**src/rtl/scm_ctrl_master.sv**
```systemverilog
// Control-path initiator: turns host register requests into 134-bit scm control words
// and collects read responses. Define SCM_CTRL_TIMEOUT_EN to enable the read-response timeout.
module scm_ctrl_master #(
   parameter logic [15:0] MODULE_ID   = 16'h8007,
   parameter int unsigned TIMEOUT_CYC = 1024,
   parameter logic [5:0]  WORD_HDR    = 6'b010000
) (
   input  logic         clk,
   input  logic         rst_n,
   input  logic         req_valid,
   input  logic         req_write,
   input  logic [31:0]  req_addr,
   input  logic [63:0]  req_wdata,
   output logic         req_ready,
   output logic         rsp_valid,
   output logic [63:0]  rsp_rdata,
   output logic         rsp_err,
   output logic [133:0] out_ctrl_data,
   output logic         out_ctrl_data_wr,
   input  logic         in_ctrl_ready,
   input  logic [133:0] in_ctrl_data,
   input  logic         in_ctrl_data_wr,
   output logic         out_ctrl_ready,
   output logic [15:0]  drop_cnt
);

   localparam logic [3:0] CMD_WR  = 4'hA;
   localparam logic [3:0] CMD_RD  = 4'h9;
   localparam logic [3:0] CMD_RSP = 4'hB;

   typedef enum logic [1:0] {IDLE_S, SEND_S, WAIT_S, DONE_S} state_t;

   state_t        state, state_next;
   logic          cap_write;
   logic [31:0]   cap_addr;
   logic [63:0]   cap_wdata;
   logic          req_accept, rsp_accept, rsp_match, rsp_drop, timeout_hit;
   logic          wr_next, err_next;
   logic [63:0]   rdata_next;
   logic          unused_bits;

   function automatic logic [15:0] sat_inc16(input logic [15:0] v);
      return (v == 16'hFFFF) ? v : v + 16'd1;
   endfunction

   assign out_ctrl_ready = 1'b1;
   assign rsp_valid      = (state == DONE_S);
   assign req_accept     = req_valid & req_ready;
   assign rsp_accept     = in_ctrl_data_wr & out_ctrl_ready;
   assign rsp_match      = rsp_accept &&
                           (in_ctrl_data[127:124] == CMD_RSP) &&
                           (in_ctrl_data[111:96] == MODULE_ID) &&
                           (in_ctrl_data[95:64] == cap_addr);
   // Only a match while waiting is consumed; every other accepted word is dropped.
   assign rsp_drop       = rsp_accept && !((state == WAIT_S) && rsp_match);

`ifdef SCM_CTRL_TIMEOUT_EN
   logic [15:0] wait_cnt;

   always_ff @(posedge clk or negedge rst_n) begin
      if (!rst_n)                wait_cnt <= 16'd0;
      else if (state != WAIT_S)  wait_cnt <= 16'd0;
      else                       wait_cnt <= wait_cnt + 16'd1;
   end

   assign timeout_hit = (state == WAIT_S) && (wait_cnt == 16'(TIMEOUT_CYC - 1));
   assign unused_bits = ^{in_ctrl_data[133:128], in_ctrl_data[123:112]};
`else
   assign timeout_hit = 1'b0;
   assign unused_bits = ^{in_ctrl_data[133:128], in_ctrl_data[123:112], 16'(TIMEOUT_CYC)};
`endif

   always_comb begin
      state_next = state;
      wr_next    = 1'b0;
      err_next   = 1'b0;
      rdata_next = rsp_rdata;
      case (state)
         IDLE_S: if (req_accept) state_next = SEND_S;
         SEND_S: begin
            // The word is registered: leave once its pulse is actually on the bus.
            if (out_ctrl_data_wr) begin
               state_next = cap_write ? DONE_S : WAIT_S;
               if (cap_write) rdata_next = 64'd0;
            end else if (in_ctrl_ready) begin
               wr_next = 1'b1;
            end
         end
         WAIT_S: begin
            if (rsp_match) begin
               state_next = DONE_S;
               rdata_next = in_ctrl_data[63:0];
            end else if (timeout_hit) begin
               state_next = DONE_S;
               err_next   = 1'b1;
               rdata_next = 64'd0;
            end
         end
         DONE_S:  state_next = IDLE_S;
         default: state_next = IDLE_S;
      endcase
   end

   always_ff @(posedge clk or negedge rst_n) begin
      if (!rst_n) begin
         state            <= IDLE_S;
         req_ready        <= 1'b1;
         rsp_err          <= 1'b0;
         rsp_rdata        <= 64'd0;
         out_ctrl_data_wr <= 1'b0;
         out_ctrl_data    <= '0;
         drop_cnt         <= 16'd0;
         cap_write        <= 1'b0;
         cap_addr         <= 32'd0;
         cap_wdata        <= 64'd0;
      end else begin
         state            <= state_next;
         rsp_err          <= err_next;
         rsp_rdata        <= rdata_next;
         out_ctrl_data_wr <= wr_next;
         if (req_accept)             req_ready <= 1'b0;
         else if (state == DONE_S)   req_ready <= 1'b1;
         if (req_accept) begin
            cap_write <= req_write;
            cap_addr  <= req_addr;
            cap_wdata <= req_wdata;
         end
         if (wr_next)
            out_ctrl_data <= {WORD_HDR, cap_write ? CMD_WR : CMD_RD, 12'h000, MODULE_ID,
                              cap_addr, cap_write ? cap_wdata : 64'd0};
         if (rsp_drop) drop_cnt <= sat_inc16(drop_cnt);
      end
   end

endmodule

```
**config.mk**
```make
export PLATFORM = ihp-sg13g2
export DESIGN_NAME = scm_ctrl_master
export DESIGN_NICKNAME = d
export VERILOG_FILES = /design/src/rtl/scm_ctrl_master.sv
export SDC_FILE = /design/constraint.sdc
export NUM_CORES = 1
export LEC_CHECK = 0
export ABC_AREA = 1
export BUFFER_PORTS_ARGS = -buffer_cell sg13g2_buf_4
export CORE_MARGIN = 18
export CORE_UTILIZATION = 40
export DETAILED_ROUTE_END_ITERATION = 10
export PLACE_DENSITY = 0.77
export SLEW_MARGIN = 25
export SYNTH_ARGS = -nofsm -noshare
export SYNTH_HDL_FRONTEND = slang
export SYNTH_SLANG_ARGS = --single-unit
```
**constraint.sdc**
```tcl
create_clock -name clk -period 2.51 [get_ports clk]
set_input_delay 0.1255 -clock clk [delete_from_list [all_inputs] [get_ports clk]]
set_output_delay 0.1255 -clock clk [all_outputs]
set_load 0.02 [all_outputs]
```
**ihp-sg13g2_excerpts/config.mk**
```make
# From ihp-sg13g2/config.mk (excerpt)
# The design's config.mk overrides what is set with ?=.
export DONT_USE_CELLS += \
sg13g2_lgcp_1 \
sg13g2_sighold \
sg13g2_slgcp_1 \
sg13g2_dfrbp_2
export IO_PLACER_V ?= Metal2
export IO_PLACER_H ?= Metal3
export MIN_ROUTING_LAYER    ?= Metal2
export MAX_ROUTING_LAYER    ?= Metal5
```
**ihp-sg13g2_excerpts/tech.lef**
```lef
# From ihp-sg13g2/lef/sg13g2_tech.lef (excerpt)
LAYER Metal2
  TYPE ROUTING ;
  DIRECTION VERTICAL ;
  PITCH 0.48 ;
  WIDTH 0.20 ;
END Metal2
LAYER Metal3
  TYPE ROUTING ;
  DIRECTION HORIZONTAL ;
  PITCH 0.42 ;
  WIDTH 0.20 ;
END Metal3
LAYER Metal4
  TYPE ROUTING ;
  DIRECTION VERTICAL ;
  PITCH 0.48 ;
  WIDTH 0.20 ;
END Metal4
LAYER Metal5
  TYPE ROUTING ;
  DIRECTION HORIZONTAL ;
  PITCH 0.42 ;
  WIDTH 0.20 ;
END Metal5
# From ihp-sg13g2/lef/sg13g2_stdcell.lef (excerpt)
SITE CoreSite
  CLASS CORE ;
  SIZE 0.48 BY 3.78 ;
END CoreSite
```
**ihp-sg13g2_excerpts/setRC.tcl**
```tcl
# From ihp-sg13g2/setRC.tcl (excerpt)
# kohm/um and pF/um, for estimates until the routed wires are extracted.
set_layer_rc -layer Metal2 -resistance 2.53519E-03 -capacitance 1.69121E-04
set_layer_rc -layer Metal3 -resistance 1.54329E-03 -capacitance 1.82832E-04
set_layer_rc -layer Metal4 -resistance 6.31424E-04 -capacitance 1.66454E-04
set_layer_rc -layer Metal5 -resistance 6.84051E-04 -capacitance 8.57431E-05
set_wire_rc -signal -resistance 2.07259E-03 -capacitance 1.73072E-04
set_wire_rc -clock -resistance 2.48603E-03 -capacitance 1.44812E-04
```
**ihp-sg13g2_excerpts/cells.lib**
```liberty
/* An excerpt, not the whole library; the values are those that the flow read. Cells: for some kinds
   of gate, the type with the most instances after synthesis of the first run. It also covers part
   of the worst setup path after layout of the first run. Delay tables are given for some arcs of
   that path, cut to the rows and columns near its slews and loads. Everything else is left out. */
/* ihp-sg13g2/lib/sg13g2_stdcell_typ_1p20V_25C.lib */
library (sg13g2_stdcell_typ_1p20V_25C) {
  delay_model : table_lookup;
  capacitive_load_unit (1,pf);
  leakage_power_unit : "1pW";
  time_unit : "1ns";
  voltage_unit : "1V";
  nom_temperature : 25;
  nom_voltage : 1.2;
  operating_conditions (sg13g2_stdcell_typ_1p20V_25C) {
    process : 1;
    temperature : 25;
    voltage : 1.2;
  }
  lu_table_template (TIMING_DELAY_7x7ds1) {
    variable_1 : input_net_transition;
    variable_2 : total_output_net_capacitance;
  }
  cell (sg13g2_a21oi_1) {
    area : 9.072;
    cell_leakage_power : 114.477;
    pin (Y) {
      direction : "output";
      function : "!((A1*A2)+B1)";
      max_capacitance : 0.3;
    }
    pin (A1) {
      direction : "input";
      capacitance : 0.00301392;
    }
    pin (A2) {
      direction : "input";
      capacitance : 0.00304949;
    }
    pin (B1) {
      direction : "input";
      capacitance : 0.00287829;
    }
  }
  cell (sg13g2_buf_1) {
    area : 7.2576;
    pin (X) {
      direction : "output";
      function : "A";
      max_capacitance : 0.3;
      timing () {
        related_pin : "A";
        timing_sense : positive_unate;
        timing_type : combinational;
        cell_fall (TIMING_DELAY_7x7ds1) {
          index_1 ("0.0186, 0.0966, 0.174, 0.3294");
          index_2 ("0.001, 0.0234, 0.039, 0.0648");
          values ( \
            "0.0526983, 0.107891, 0.142774, 0.200168", \
            "0.0854813, 0.142136, 0.177085, 0.234525", \
            "0.105421, 0.163464, 0.198522, 0.256115", \
            "0.132725, 0.194589, 0.229552, 0.287209" \
          );
        }
      }
    }
    pin (A) {
      direction : "input";
      capacitance : 0.00226339;
    }
  }
  cell (sg13g2_dfrbpq_1) {
    area : 48.9888;
    cell_leakage_power : 510.516;
    pin (Q) {
      direction : "output";
      function : "IQ";
      max_capacitance : 0.3;
      timing () {
        related_pin : "CLK";
        timing_sense : non_unate;
        timing_type : rising_edge;
        cell_rise (TIMING_DELAY_7x7ds1) {
          index_1 ("0.0186, 0.0966, 0.174");
          index_2 ("0.0234, 0.039");
          values ( \
            "0.221556, 0.264872", \
            "0.259702, 0.303134", \
            "0.28525, 0.328671" \
          );
        }
      }
    }
    pin (CLK) {
      direction : "input";
      capacitance : 0.00276968;
    }
    pin (D) {
      direction : "input";
      capacitance : 0.00141962;
    }
    pin (RESET_B) {
      direction : "input";
      capacitance : 0.00508666;
    }
    ff (IQ,IQN) {
      clear : "RESET_B'";
      clocked_on : "CLK";
      next_state : "D";
    }
  }
  cell (sg13g2_inv_1) {
    area : 5.4432;
    cell_leakage_power : 63.0032;
    pin (Y) {
      direction : "output";
      function : "!(A)";
      max_capacitance : 0.3;
    }
    pin (A) {
      direction : "input";
      capacitance : 0.00286745;
    }
  }
  cell (sg13g2_nand2_1) {
    area : 7.2576;
    pin (Y) {
      direction : "output";
      function : "!(A*B)";
      max_capacitance : 0.3;
      timing () {
        related_pin : "A";
        timing_sense : negative_unate;
        timing_type : combinational;
        cell_fall (TIMING_DELAY_7x7ds1) {
          index_1 ("0.0186, 0.0966");
          index_2 ("0.001, 0.0234, 0.039");
          values ( \
            "0.0301493, 0.124142, 0.187883", \
            "0.0529312, 0.165599, 0.230177" \
          );
        }
      }
    }
    pin (A) {
      direction : "input";
      capacitance : 0.00288593;
    }
    pin (B) {
      direction : "input";
      capacitance : 0.00297812;
    }
  }
  cell (sg13g2_nand2_2) {
    area : 10.8864;
    pin (Y) {
      direction : "output";
      function : "!(A*B)";
      max_capacitance : 0.6;
      timing () {
        related_pin : "B";
        timing_sense : negative_unate;
        timing_type : combinational;
        cell_fall (TIMING_DELAY_7x7ds1) {
          index_1 ("0.0966, 0.174");
          index_2 ("0.001, 0.0468, 0.078");
          values ( \
            "0.0573555, 0.170153, 0.237361", \
            "0.0707263, 0.201703, 0.271956" \
          );
        }
      }
    }
    pin (A) {
      direction : "input";
      capacitance : 0.00559162;
    }
    pin (B) {
      direction : "input";
      capacitance : 0.00571313;
    }
  }
  cell (sg13g2_nand3_1) {
    area : 9.072;
    pin (Y) {
      direction : "output";
      function : "!(A*B*C)";
      max_capacitance : 0.3;
      timing () {
        related_pin : "A";
        timing_sense : negative_unate;
        timing_type : combinational;
        cell_fall (TIMING_DELAY_7x7ds1) {
          index_1 ("0.0186, 0.0966, 0.174");
          index_2 ("0.001, 0.0234, 0.039");
          values ( \
            "0.0439296, 0.180243, 0.273306", \
            "0.0694206, 0.217081, 0.310674", \
            "0.0856332, 0.252329, 0.347774" \
          );
        }
      }
    }
    pin (A) {
      direction : "input";
      capacitance : 0.00287977;
    }
    pin (B) {
      direction : "input";
      capacitance : 0.00300949;
    }
    pin (C) {
      direction : "input";
      capacitance : 0.00297917;
    }
  }
  cell (sg13g2_nor3_2) {
    area : 16.3296;
    pin (Y) {
      direction : "output";
      function : "!(A+B+C)";
      max_capacitance : 0.6;
      timing () {
        related_pin : "C";
        timing_sense : negative_unate;
        timing_type : combinational;
        cell_rise (TIMING_DELAY_7x7ds1) {
          index_1 ("0.0186, 0.0966, 0.174, 0.3294");
          index_2 ("0.001, 0.0468");
          values ( \
            "0.0462979, 0.253526", \
            "0.0695274, 0.282839", \
            "0.0837911, 0.313448", \
            "0.103388, 0.372808" \
          );
        }
      }
    }
    pin (A) {
      direction : "input";
      capacitance : 0.00575969;
    }
    pin (B) {
      direction : "input";
      capacitance : 0.0057518;
    }
    pin (C) {
      direction : "input";
      capacitance : 0.00557185;
    }
  }
}
```
=== Cells and area after synthesis of the first run, for the excerpt's cell types ===
{| class="wikitable"
|+ Cells by type
! library cell !! count !! total area (µm²)
|-
| dfrbpq_1 || 280 || 13716.9
|-
| inv_1 || 187 || 1017.9
|-
| a21oi_1 || 163 || 1478.7
|-
| nand2_1 || 119 || 863.7
|-
| buf_1 || 96 || 696.7
|-
| nand2_2 || 22 || 239.5
|-
| nand3_1 || 20 || 181.4
|-
| nor3_2 || 3 || 49.0
|-
| types not in the excerpt (21) || 304 || 3421.5
|-
| total || 1194 || 21665.3
|}

=== Slew, load and delay along the final worst setup path of the first run ===
With extracted wires. A load is pins plus wire; the timer also models wire resistance, so a delay can differ from the table's value at that load.

* Kind: register to register
* Clock arrival at the launching flip-flop: 0.2977 ns

{| class="wikitable"
|+ Arcs
! library cell !! pins !! edges !! input wire delay (ns) !! input transition (ns) !! fanout !! load capacitance (pF) !! arc delay (ns) !! output arrival (ns)
|-
| dfrbpq_1 || CLK to Q || rise to rise || 0.0000 || 0.0252 || 4 || 0.0289 || 0.2398 || 0.5376
|-
| nand2_2 || B to Y || rise to fall || 0.0005 || 0.1230 || 3 || 0.0168 || 0.1028 || 0.6408
|-
| nor3_2 || C to Y || fall to rise || 0.0002 || 0.0745 || 2 || 0.0152 || 0.1283 || 0.7694
|-
| nand4_1 || A to Y || rise to fall || 0.0003 || 0.1312 || 3 || 0.0174 || 0.2323 || 1.0020
|-
| nor3_2 || C to Y || fall to rise || 0.0002 || 0.2255 || 4 || 0.0195 || 0.1881 || 1.1903
|-
| nand4_1 || A to Y || rise to fall || 0.0002 || 0.1749 || 3 || 0.0165 || 0.2408 || 1.4313
|-
| nor3_2 || C to Y || fall to rise || 0.0002 || 0.2226 || 4 || 0.0165 || 0.1716 || 1.6032
|-
| nand3_1 || A to Y || rise to fall || 0.0002 || 0.1574 || 6 || 0.0267 || 0.2649 || 1.8682
|-
| buf_1 || A to X || fall to fall || 0.0001 || 0.2444 || 6 || 0.0219 || 0.1732 || 2.0416
|-
| buf_1 || A to X || fall to fall || 0.0003 || 0.0797 || 8 || 0.0393 || 0.1697 || 2.2115
|-
| nand2_1 || A to Y || fall to rise || 0.0011 || 0.1268 || 1 || 0.0034 || 0.0578 || 2.2704
|-
| nand2_1 || A to Y || rise to fall || 0.0000 || 0.0444 || 1 || 0.0032 || 0.0477 || 2.3182
|-
| nand2_1 || A to Y || fall to rise || 0.0000 || 0.0349 || 1 || 0.0026 || 0.0322 || 2.3504
|}

* Arrival: 2.3504 ns
* Required time: 2.6934 ns
* Setup slack: 0.3431 ns

==> metrics.txt, run 1 <==
Vias/cell=roughly 5.6; post-synthesis simple-gate area fraction=0.09849; RSZ-0062 raised after global routing=false; worst path required time=2690 ps; dpl hpwl=43,700 um; Die Ht=268.7 um; Final Hold Viols=0; top cell type's share of synthesized area=0.6331; Initial DRC Count=543; xor/xnor cell area share of the yosys netlist=0.01072; total CTS buffers=44; maxcap violations=0; CP bufs+invs=2; Syn-to-layout area delta=49.54%; Placed Cells=1,669; Die ar.=72,220 um2; Unique masters post-synth=29; Mapped Area=21,670 um2; Final Total Pwr=16.96 mW; Pleak=1667 nW; IO Count=roughly 460; worst-case clock buffer depth=3; crit-path cells=nand2_2 -> nor3_2 -> nand4_1 -> nor3_2 -> nand4_1 -> nor3_2 -> nand3_1 -> buf_1 -> buf_1 -> nand2_1 -> nand2_1 -> nand2_1; clock root buffer=buf_8; Metal4 WL post-DR=1469 um; Initial Util=0.4045; gpl congestion=0.5969; fmax=about 460 MHz; non-filler cells, final=1,862; Pwr Density=523.4 nW/um2; final setup fails=0; clk slew on worst S/H paths=30 ps; Worst slew margin=0.8699; CP Launch Type=flip-flop; Core ar.=53,570 um2; Pre-antenna DRT Iters=4; CTS tree=done; initial antenna violation count=0; hold path cells=2; Routed Metal3 length=24,740 um; worst min-delay path category=input port to flip-flop; latest clock arrival within the worst-skew pair=300 ps; tap cells=0; row cnt=61; # Post-CTS Setup Buffers=0; clock sinks=280; WL final=58,830 um; reg2reg setup slack=between 300 and 400 ps; post-synthesis sequential area ratio=0.6331; share of layout cells above drive strength 1=0.2599; most common cell after layout, fill and taps aside=buf_4; crit path kind=flip-flop to flip-flop; port bufs=~400; average cell area after synthesis=18.15 um2; global-route wire length before repair=85,960 um; CP max FO=8; Inserted Diodes=0; final global-route overflow total=0; max-fanout violation count=0; clk_skew=15.13 ps; routed length per instance=around 32 um; ys flop type=dfrbpq_1; worst-margin pin slew=326.2 ps; largest area contributor in the netlist=dfrbpq_1; multiplexer share of the synthesized area=0.05611; Sum Neg Setup Slack=0 ps; # H-tree levels=3; CP max stage delay=260 ps; FF+latch count, synth=280; GRT Total Usage=0.1032; Crit path depth=12; vias in the first global route=approximately 11,000; commonest cells after routing, fill and taps aside=404 x buf_4, 280 x dfrbpq_1, 187 x inv_1; WP data arrival=2350 ps; Synth area leaders=dfrbpq_1 63%, a21oi_1 6.8%, mux2_1 5.6%; status=finished clean; fin crit share=0.8633; DR vias=10,500; DRC viols=0; largest net degree at the start of global routing=9; Worst IR Drop VDD=9.387 mV; Nets=2,095; die width=around 270 um; critical path's slowest cell=nand3_1; Finished Cell Area=around 32,000 um2; DRT Metal2 WL=32,620 um; complex-gate fraction of the synthesized area=0.1179; Post-DP Area=~28,000 um2; YS warnings=1; largest family of logic cells by synthesized area=compound AO/OA/AOI/OAI gates; antenna-violating nets left=0; critical path capture point type=flip-flop; final core utilization=0.6048; Post-Synthesis Cells=between 1,000 and 1,500; minimum clock period=2167 ps; Max Transition Viols Final=0; Worst Reg-to-Reg Cells=12; CP delay by family, top=simple AND/OR/NAND/NOR gates
==> synthesized netlist by cell type, types with 6 or more instances <==
cell	instances
a21oi_1	163
a22oi_1	13
buf_1	96
dfrbpq_1	280
inv_1	187
mux2_1	67
nand2_1	119
nand2_2	22
nand3_1	20
nand4_1	7
nor2_1	72
nor2b_1	6
o21ai_1	100
xnor2_1	7
xor2_1	9
==> per-layer routing <==
layer / global-route usage / up-vias / share of wire
Metal5: 0 / - / 0
Metal4: 0.001669 / 0 / 0.025
Metal3: 0.1561 / 210 / 0.42
Metal2: 0.2669 / 4947 / 0.55
Metal1: - / 5347 / -
==> final cells by class <==
class | count | area (um2)
fill | 2476 | 21170
sequential | 280 | 13720
timing repair buffer | 689 | 9263
multi-input combinational | 624 | 6136
clock buffer | 49 | 2027
inverter | 188 | 1025
tie | 32 | 232.2
==> final timing paths <==
check                               endpoint        startpoint
max                              drop_cnt[7]       drop_cnt[1]
min                             cap_addr[31]      req_addr[31]
max reg2reg                      drop_cnt[7]       drop_cnt[1]
min reg2reg                 out_ctrl_data[3]  out_ctrl_data[3]
max in group asynchronous      rsp_rdata[15]             rst_n
min in group asynchronous  out_ctrl_data[41]             rst_n
==> flip-flops by register name, indices dropped and copies added, names as in the netlist <==
| name | flops |
|---|---|
| rsp_rdata | 64 |
| state | 2 |
| out_ctrl_data_wr | 1 |
| out_ctrl_data | 99 |
| cap_addr | 32 |
| drop_cnt | 16 |
| cap_write | 1 |
| cap_wdata | 64 |
| req_ready | 1 |
==> cell families (layout without fill, tap and decap cells) <==
family	Yosys count	count (layout)
buf+inv	288	926
flops	280	280
compound gates	278	278
simple gates	263	263
mux	67	67
xor+xnor	16	16
other cells	2	32
==> repair_timing <==
action                    CTS  global route
hold endpoints to repair  128            16
hold buffers              128            16
gates resized for setup     0             0
==> power breakdown <==
part | total, mW | internal (mW) | switching, mW
logic | 4.21 | 1.97 | 2.24
clock network | 3.88 | 2.57 | 1.31
registers | 8.86 | 8.25 | 0.614
total | 17.0 | 12.8 | 4.16
==> per-stage QoR <==
stage	worst slack, ps	hold WS (ps)
6_report	343.1	34.07
3_5_place_dp	284.7	281.8
4_1_cts	255.2	1.358
5_1_grt	26.98	0.09925
2_1_floorplan	912.7	222.5
3_3_place_gp	310.9	278.7
No activity file was read; power rests on OpenSTA's default activity.
==> run 2: changes to the inputs <==
--- a/config.mk
+++ b/config.mk
@@ -8,9 +8,9 @@
 export ABC_AREA = 1
 export BUFFER_PORTS_ARGS = -buffer_cell sg13g2_buf_4
 export CORE_MARGIN = 18
-export CORE_UTILIZATION = 40
+export CORE_UTILIZATION = 55
 export DETAILED_ROUTE_END_ITERATION = 10
-export PLACE_DENSITY = 0.77
+export PLACE_DENSITY = 0.88
 export SLEW_MARGIN = 25
 export SYNTH_ARGS = -nofsm -noshare
 export SYNTH_HDL_FRONTEND = slang
==> run 2 against run 1 <==
  * Sequential cell count unchanged
  * Non-clock buffer count decreased by 11
  * Critical path depth down 1
  * Die area decreased by 24%
  * Register-to-register slack lost 40 ps
  * Critical endpoint is now drop_cnt[10]
  * Highest routed layer is now Metal5
==> metrics.txt, run 2 (synthesis results as in run 1) <==
status=finished clean (unchanged); Pwr Density=536.9 nW/um2 (was 523.4 nW/um2); port bufs=404 (unchanged); vias in the first global route=11,060 (was 10,980); largest net degree at the start of global routing=9 (unchanged); CP bufs+invs=1 (was 2); global-route wire length before repair=91,110 um (was 85,960 um); worst setup margin=301.7 ps (was 343.1 ps); Final Hold Viols=0 (unchanged); # H-tree levels=3 (unchanged); Die Ht=234.5 um (was 268.7 um); critical path capture point type=flip-flop (unchanged); max FFs per register=99 (unchanged); WL final=67,660 um (was 58,830 um); WP data arrival=2390 ps (was 2350 ps); Largest regs=out_ctrl_data (99), cap_wdata (64), rsp_rdata (64) (unchanged); Worst Setup SP=drop_cnt[1] (unchanged); Core ar.=38,870 um2 (was 53,570 um2); antenna-violating nets left=0 (unchanged); CTS Hold Bufs=93 (was 128); Pleak=805.1 nW (was 1667 nW); WHS Endpoint=rsp_rdata[51] (was cap_addr[31]); CP max FO=8 (unchanged); worst min-delay path category=input port to flip-flop (unchanged); initial antenna violation count=0 (unchanged); Hold Startpoint=in_ctrl_data[51] (was req_addr[31]); Worst slew margin=0.8524 (was 0.8699); worst path required time=2690 ps (about the same); GRT Total Usage=0.1465 (was 0.1032); Worst IR Drop VDD=9.171 mV (was 9.387 mV); DRC viols=0 (unchanged); routed length per instance=36.55 um (was 31.60 um); Max Transition Viols Final=0 (unchanged); Most Frequent Cell on Critical Path=nand2_2; maxcap violations=0 (unchanged); fin crit share=0.8798 (was 0.8633); reg2reg setup slack=300 ps (was 340 ps); CP max stage delay=260 ps (about the same); total CTS buffers=44 (unchanged); tap cells=0 (unchanged); Critical R2R Capture=drop_cnt[10] (was drop_cnt[7]); worst-margin pin slew=370.2 ps (was 326.2 ps); final global-route overflow total=0 (unchanged); critical path's slowest cell=nand4_1 (was nand3_1); crit path kind=flip-flop to flip-flop (unchanged); latest clock arrival within the worst-skew pair=310 ps (was 300 ps); Initial Util=0.5574 (was 0.4045); crit-path cells=nand2_2 -> nor3_2 -> nand4_1 -> nor3_2 -> nand4_1 -> nor3_2 -> nand3_1 -> nand2_2 -> buf_1 -> nand2_2 -> nand2_2 (was nand2_2 -> nor3_2 -> nand4_1 -> nor3_2 -> nand4_1 -> nor3_2 -> nand3_1 -> buf_1 -> buf_1 -> nand2_1 -> nand2_1 -> nand2_1); # Post-CTS Setup Buffers=0 (unchanged); Final Total Pwr=17.29 mW (was 16.96 mW); worst-case clock buffer depth=3 (unchanged); clock sinks=280 (unchanged); Reg with most FFs=out_ctrl_data (unchanged); CTS tree=done (unchanged); clk_skew=12.36 ps (was 15.13 ps); clock root buffer=buf_8 (unchanged); RSZ-0062 raised after global routing=false (unchanged); DR vias=11,840 (was 10,500); cts repair resizes=0 (unchanged); Nets=2,084 (was 2,095); most common cell after layout, fill and taps aside=buf_4 (unchanged); CP delay by family, top=simple AND/OR/NAND/NOR gates (unchanged); Pre-antenna DRT Iters=5 (was 4); minimum clock period=2208 ps (was 2167 ps); die width=234.5 um (was 268.7 um); hold path cells=3 (was 2); max-fanout violation count=0 (unchanged); fmax=452.8 MHz (was 461.5 MHz); Inserted Diodes=0 (unchanged); Sum Neg Setup Slack=0 ps (unchanged); Initial DRC Count=1,160 (was 543); Worst Reg-to-Reg Cells=11 (was 12); row cnt=52 (was 61); share of layout cells above drive strength 1=0.2609 (was 0.2599); commonest cells after routing, fill and taps aside=404 x buf_4, 280 x dfrbpq_1, 187 x inv_1 (unchanged); dpl hpwl=43,040 um (was 43,700 um); CP Launch Type=flip-flop (unchanged); gpl congestion=0.5894 (was 0.5969); Vias/cell=6.394 (was 5.641); IO Count=455 (unchanged); clk slew on worst S/H paths=30 ps (about the same); Die ar.=54,980 um2 (was 72,220 um2); Crit Reg-Reg Startpoint=drop_cnt[1] (unchanged); final setup fails=0 (unchanged); dpl ws=461.0 ps (was 284.7 ps); Syn-to-layout area delta=48.66% (was 49.54%)
==> run 2: layer usage <==
layer / up-vias / routed length [um] / global-route usage
Metal3: 674 / 26650 / 0.2038
Metal4: 8 / 5326 / 0.009451
Metal1: 5314 / - / -
Metal2: 5839 / 35640 / 0.3950
Metal5: - / 40 / 0
==> run 2: power by group <==
| group | switching (mW) | internal [mW] |
|---|---|---|
| Clock | 1.40 | 2.57 |
| Sequential | 0.688 | 8.25 |
| Combinational | 2.41 | 1.97 |
| Total | 4.50 | 12.8 |
==> run 2: per-stage QoR <==
stage	cell area [um2]	cells	hold slack, ps	util
4_1_cts	31570	1812	0.01119	0.8122
5_1_grt	32210	1851	-1.223	0.8286
3_5_place_dp	28030	1670	281.7	0.7210
2_1_floorplan	21880	1224	222.5	-
3_3_place_gp	28030	1670	277.7	0.7210
6_report	32210	1851	16.73	0.8286
==> run 2: area by class of cell <==
| cell class | count | area (um2) |
|---|---|---|
| tie | 32 | 232.2 |
| fill | 1101 | 6662 |
| inverter | 188 | 1025 |
| timing repair buffer | 678 | 9072 |
| multi-input combinational | 624 | 6136 |
| sequential | 280 | 13720 |
| clock buffer | 49 | 2027 |
==> run 2: worst max path at each step <==
stage | end | slack (ps) | cells past startpoint
4_1_cts | drop_cnt[10] | 430 | 11
5_1_grt | drop_cnt[10] | 150 | 11
3_3_place_gp | drop_cnt[0] | 520 | 12
2_1_floorplan | drop_cnt[9] | 910 | 12
3_5_place_dp | drop_cnt[10] | 460 | 11
6_report | drop_cnt[10] | 300 | 11
==> run 2: worst reg2reg max path, delay by kind of cell (launching register included) <==
family / cells / stage delay (ps)
DFF: 1 / 240
buffers and inverters: 1 / 260
and+or+nand+nor: 10 / 1590
==> run 3: changes to the inputs <==
--- a/config.mk
+++ b/config.mk
@@ -10,7 +10,7 @@
 export CORE_MARGIN = 18
 export CORE_UTILIZATION = 55
 export DETAILED_ROUTE_END_ITERATION = 10
-export PLACE_DENSITY = 0.88
+export PLACE_DENSITY = 0.91
 export SLEW_MARGIN = 25
 export SYNTH_ARGS = -nofsm -noshare
 export SYNTH_HDL_FRONTEND = slang
==> run 3 against run 2 <==
  * Highest routed layer unchanged
  * Critical endpoint is now drop_cnt[0]
  * Worst hold slack barely moved
  * Clock skew barely moved
  * Non-clock buffer count fell by 43
  * Global-route usage rose by 0.33 points
  * Critical path type unchanged
  * Maximum frequency rose by 1.5%
  * Largest power group unchanged
  * Clock power fell by 2%
==> metrics.txt, run 3 (synthesis results as in run 1) <==
DR vias=11,620 (was 11,840); Max Transition Viols Final=0 (unchanged); CP delay by family, top=simple AND/OR/NAND/NOR gates (unchanged); final global-route overflow total=0 (unchanged); GRT Total Usage=0.1498 (was 0.1465); status=finished clean (unchanged); CP Launch Type=flip-flop (unchanged); tap cells=0 (unchanged); Final Hold Viols=0 (unchanged); Most Frequent Cell on Critical Path=nor3_2 (was nand2_2); maxcap violations=0 (unchanged); die width=234.5 um (unchanged); CP bufs+invs=1 (unchanged); clk_skew=12.08 ps (was 12.36 ps); global-route wire length before repair=92,990 um (was 91,110 um); final setup fails=0 (unchanged); Syn-to-layout area delta=45.82% (was 48.66%); worst-case clock buffer depth=3 (unchanged); Nets=2,041 (was 2,084); Crit path depth=11 (unchanged); max-fanout violation count=0 (unchanged); Sum Neg Setup Slack=0 ps (unchanged); cts repair resizes=0 (unchanged); CTS tree=done (unchanged); Inserted Diodes=0 (unchanged); CP max FO=8 (unchanged); Finished Cell Area=31,590 um2 (was 32,210 um2); gr busiest metal=Metal2 (unchanged); non-filler cells, final=1,808 (was 1,851); Pwr Density=542.7 nW/um2 (was 536.9 nW/um2); crit-path cells=nand2_2 -> nor3_2 -> nand4_1 -> nor3_2 -> nand4_1 -> nor3_2 -> nand3_1 -> nand2_2 -> buf_1 -> nand2_1 -> nand2_1 (was nand2_2 -> nor3_2 -> nand4_1 -> nor3_2 -> nand4_1 -> nor3_2 -> nand3_1 -> nand2_2 -> buf_1 -> nand2_2 -> nand2_2); worst path required time=2690 ps (about the same); # H-tree levels=3 (unchanged); latest clock arrival within the worst-skew pair=310 ps (about the same); minimum clock period=2176 ps (was 2208 ps); dpl ws=447.4 ps (was 461.0 ps); fmax=459.6 MHz (was 452.8 MHz); max FFs per register=99 (unchanged); row cnt=52 (unchanged); share of layout cells above drive strength 1=0.2694 (was 0.2609); WP data arrival=2360 ps (was 2390 ps); DRC viols=0 (unchanged); # Post-CTS Setup Buffers=0 (unchanged); GR Util Metal4=0.01485 (was 0.009451); Die ar.=54,980 um2 (unchanged); critical path capture point type=flip-flop (unchanged); dpl hpwl=43,440 um (was 43,040 um); commonest cells after routing, fill and taps aside=406 x buf_4, 280 x dfrbpq_1, 187 x inv_1 (was 404 x buf_4, 280 x dfrbpq_1, 187 x inv_1); worst-margin pin slew=385.5 ps (was 370.2 ps); grt Metal3 use=0.2044 (was 0.2038); Reg with most FFs=out_ctrl_data (unchanged); Worst IR Drop VDD=13.39 mV (was 9.171 mV); Initial DRC Count=1,086 (was 1,160); Pre-antenna DRT Iters=5 (unchanged); largest net degree at the start of global routing=9 (unchanged); clock sinks=280 (unchanged); fin crit share=0.8669 (was 0.8798); routed length per instance=36.39 um (was 36.55 um); Vias/cell=6.428 (was 6.394); Initial Util=0.5574 (unchanged); routing usage on Metal2=0.4027 (was 0.3950); Largest regs=out_ctrl_data (99), cap_wdata (64), rsp_rdata (64) (unchanged); Die Ht=234.5 um (unchanged); worst min-delay path category=input port to flip-flop (unchanged); Core ar.=38,870 um2 (unchanged); hold path cells=3 (unchanged); RSZ-0062 raised after global routing=false (unchanged); Pleak=824.1 nW (was 805.1 nW); WL final=65,790 um (was 67,660 um); initial antenna violation count=0 (unchanged); Worst slew margin=0.8463 (was 0.8524); vias in the first global route=11,130 (was 11,060); Final Total Pwr=17.15 mW (was 17.29 mW); IO Count=455 (unchanged); total CTS buffers=44 (unchanged); Placed Cells=1,661 (was 1,670); most common cell after layout, fill and taps aside=buf_4 (unchanged); clock root buffer=buf_8 (unchanged); antenna-violating nets left=0 (unchanged); gpl congestion=0.6040 (was 0.5894); Post-DP Area=27,970 um2 (was 28,030 um2); Worst Reg-to-Reg Cells=11 (unchanged); critical path's slowest cell=nand3_1 (was nand4_1); port bufs=404 (unchanged); crit path kind=flip-flop to flip-flop (unchanged); fill count=1,194 (was 1,101); CP max stage delay=270 ps (was 260 ps); worst setup margin=334.2 ps (was 301.7 ps); clk slew on worst S/H paths=30 ps (about the same)
==> run 3: cell types whose count changed in the layout (fill, tap and decap cells not counted) <==
cell           previous run  this run
buf_4                   404       406
buf_8                    10         9
dlygate4sd3_1           132        98
buf_2                     3         6
buf_1                   138       125
==> run 3: worst paths after layout <==
kind	start	end	slack, ps
worst max-delay path	drop_cnt[0]	drop_cnt[0]	330
worst min-delay path	in_ctrl_data[50]	rsp_rdata[50]	20
worst max register to register	drop_cnt[0]	drop_cnt[0]	330
worst min register to register	out_ctrl_data[9]	out_ctrl_data[9]	290
max in group asynchronous	rst_n	rsp_rdata[7]	1440
min in group asynchronous	rst_n	out_ctrl_data[4]	60
==> run 3: cell type report <==
cell class,count,area [um2],area share
Inverter,188,1025,0.03245
Tie cell,32,232.2,0.007351
Clock buffer,49,2027,0.06415
Sequential cell,280,13720,0.4342
Timing Repair Buffer,635,8455,0.2676
Multi-Input combinational cell,624,6136,0.1942
==> run 3: what timing repair did <==
item / 4_1_cts / 5_1_grt
endpoints found under the setup margin: 0 / 0
hold endpoints to repair: 77 / 21
hold buffers: 77 / 21
==> run 3: through the flow <==
stage | hold slack [ps] | util
6_report | 16.76 | 0.8127
5_1_grt | 0.07641 | 0.8127
4_1_cts | 0.06559 | 0.8039
3_5_place_dp | 281.6 | 0.7194
3_3_place_gp | 277.7 | 0.7194
2_1_floorplan | 222.5 | -
==> run 3: tightest hold or removal path: cells and delay by family <==
kind / cells / cell delay [ps]
buf+inv: 2 / 90
compound gates: 1 / 70
==> run 3: layer usage <==
layer	part of all wire	routed length, um
Metal3	0.39	25860
Metal4	0.075	4913
Metal2	0.53	34810
Metal5	0.0031	202
==> run 3: where the power goes <==
part | internal (mW) | total (mW) | switching (mW)
Clock | 2.57 | 3.91 | 1.34
Sequential | 8.25 | 8.92 | 0.672
Combinational | 1.95 | 4.31 | 2.37
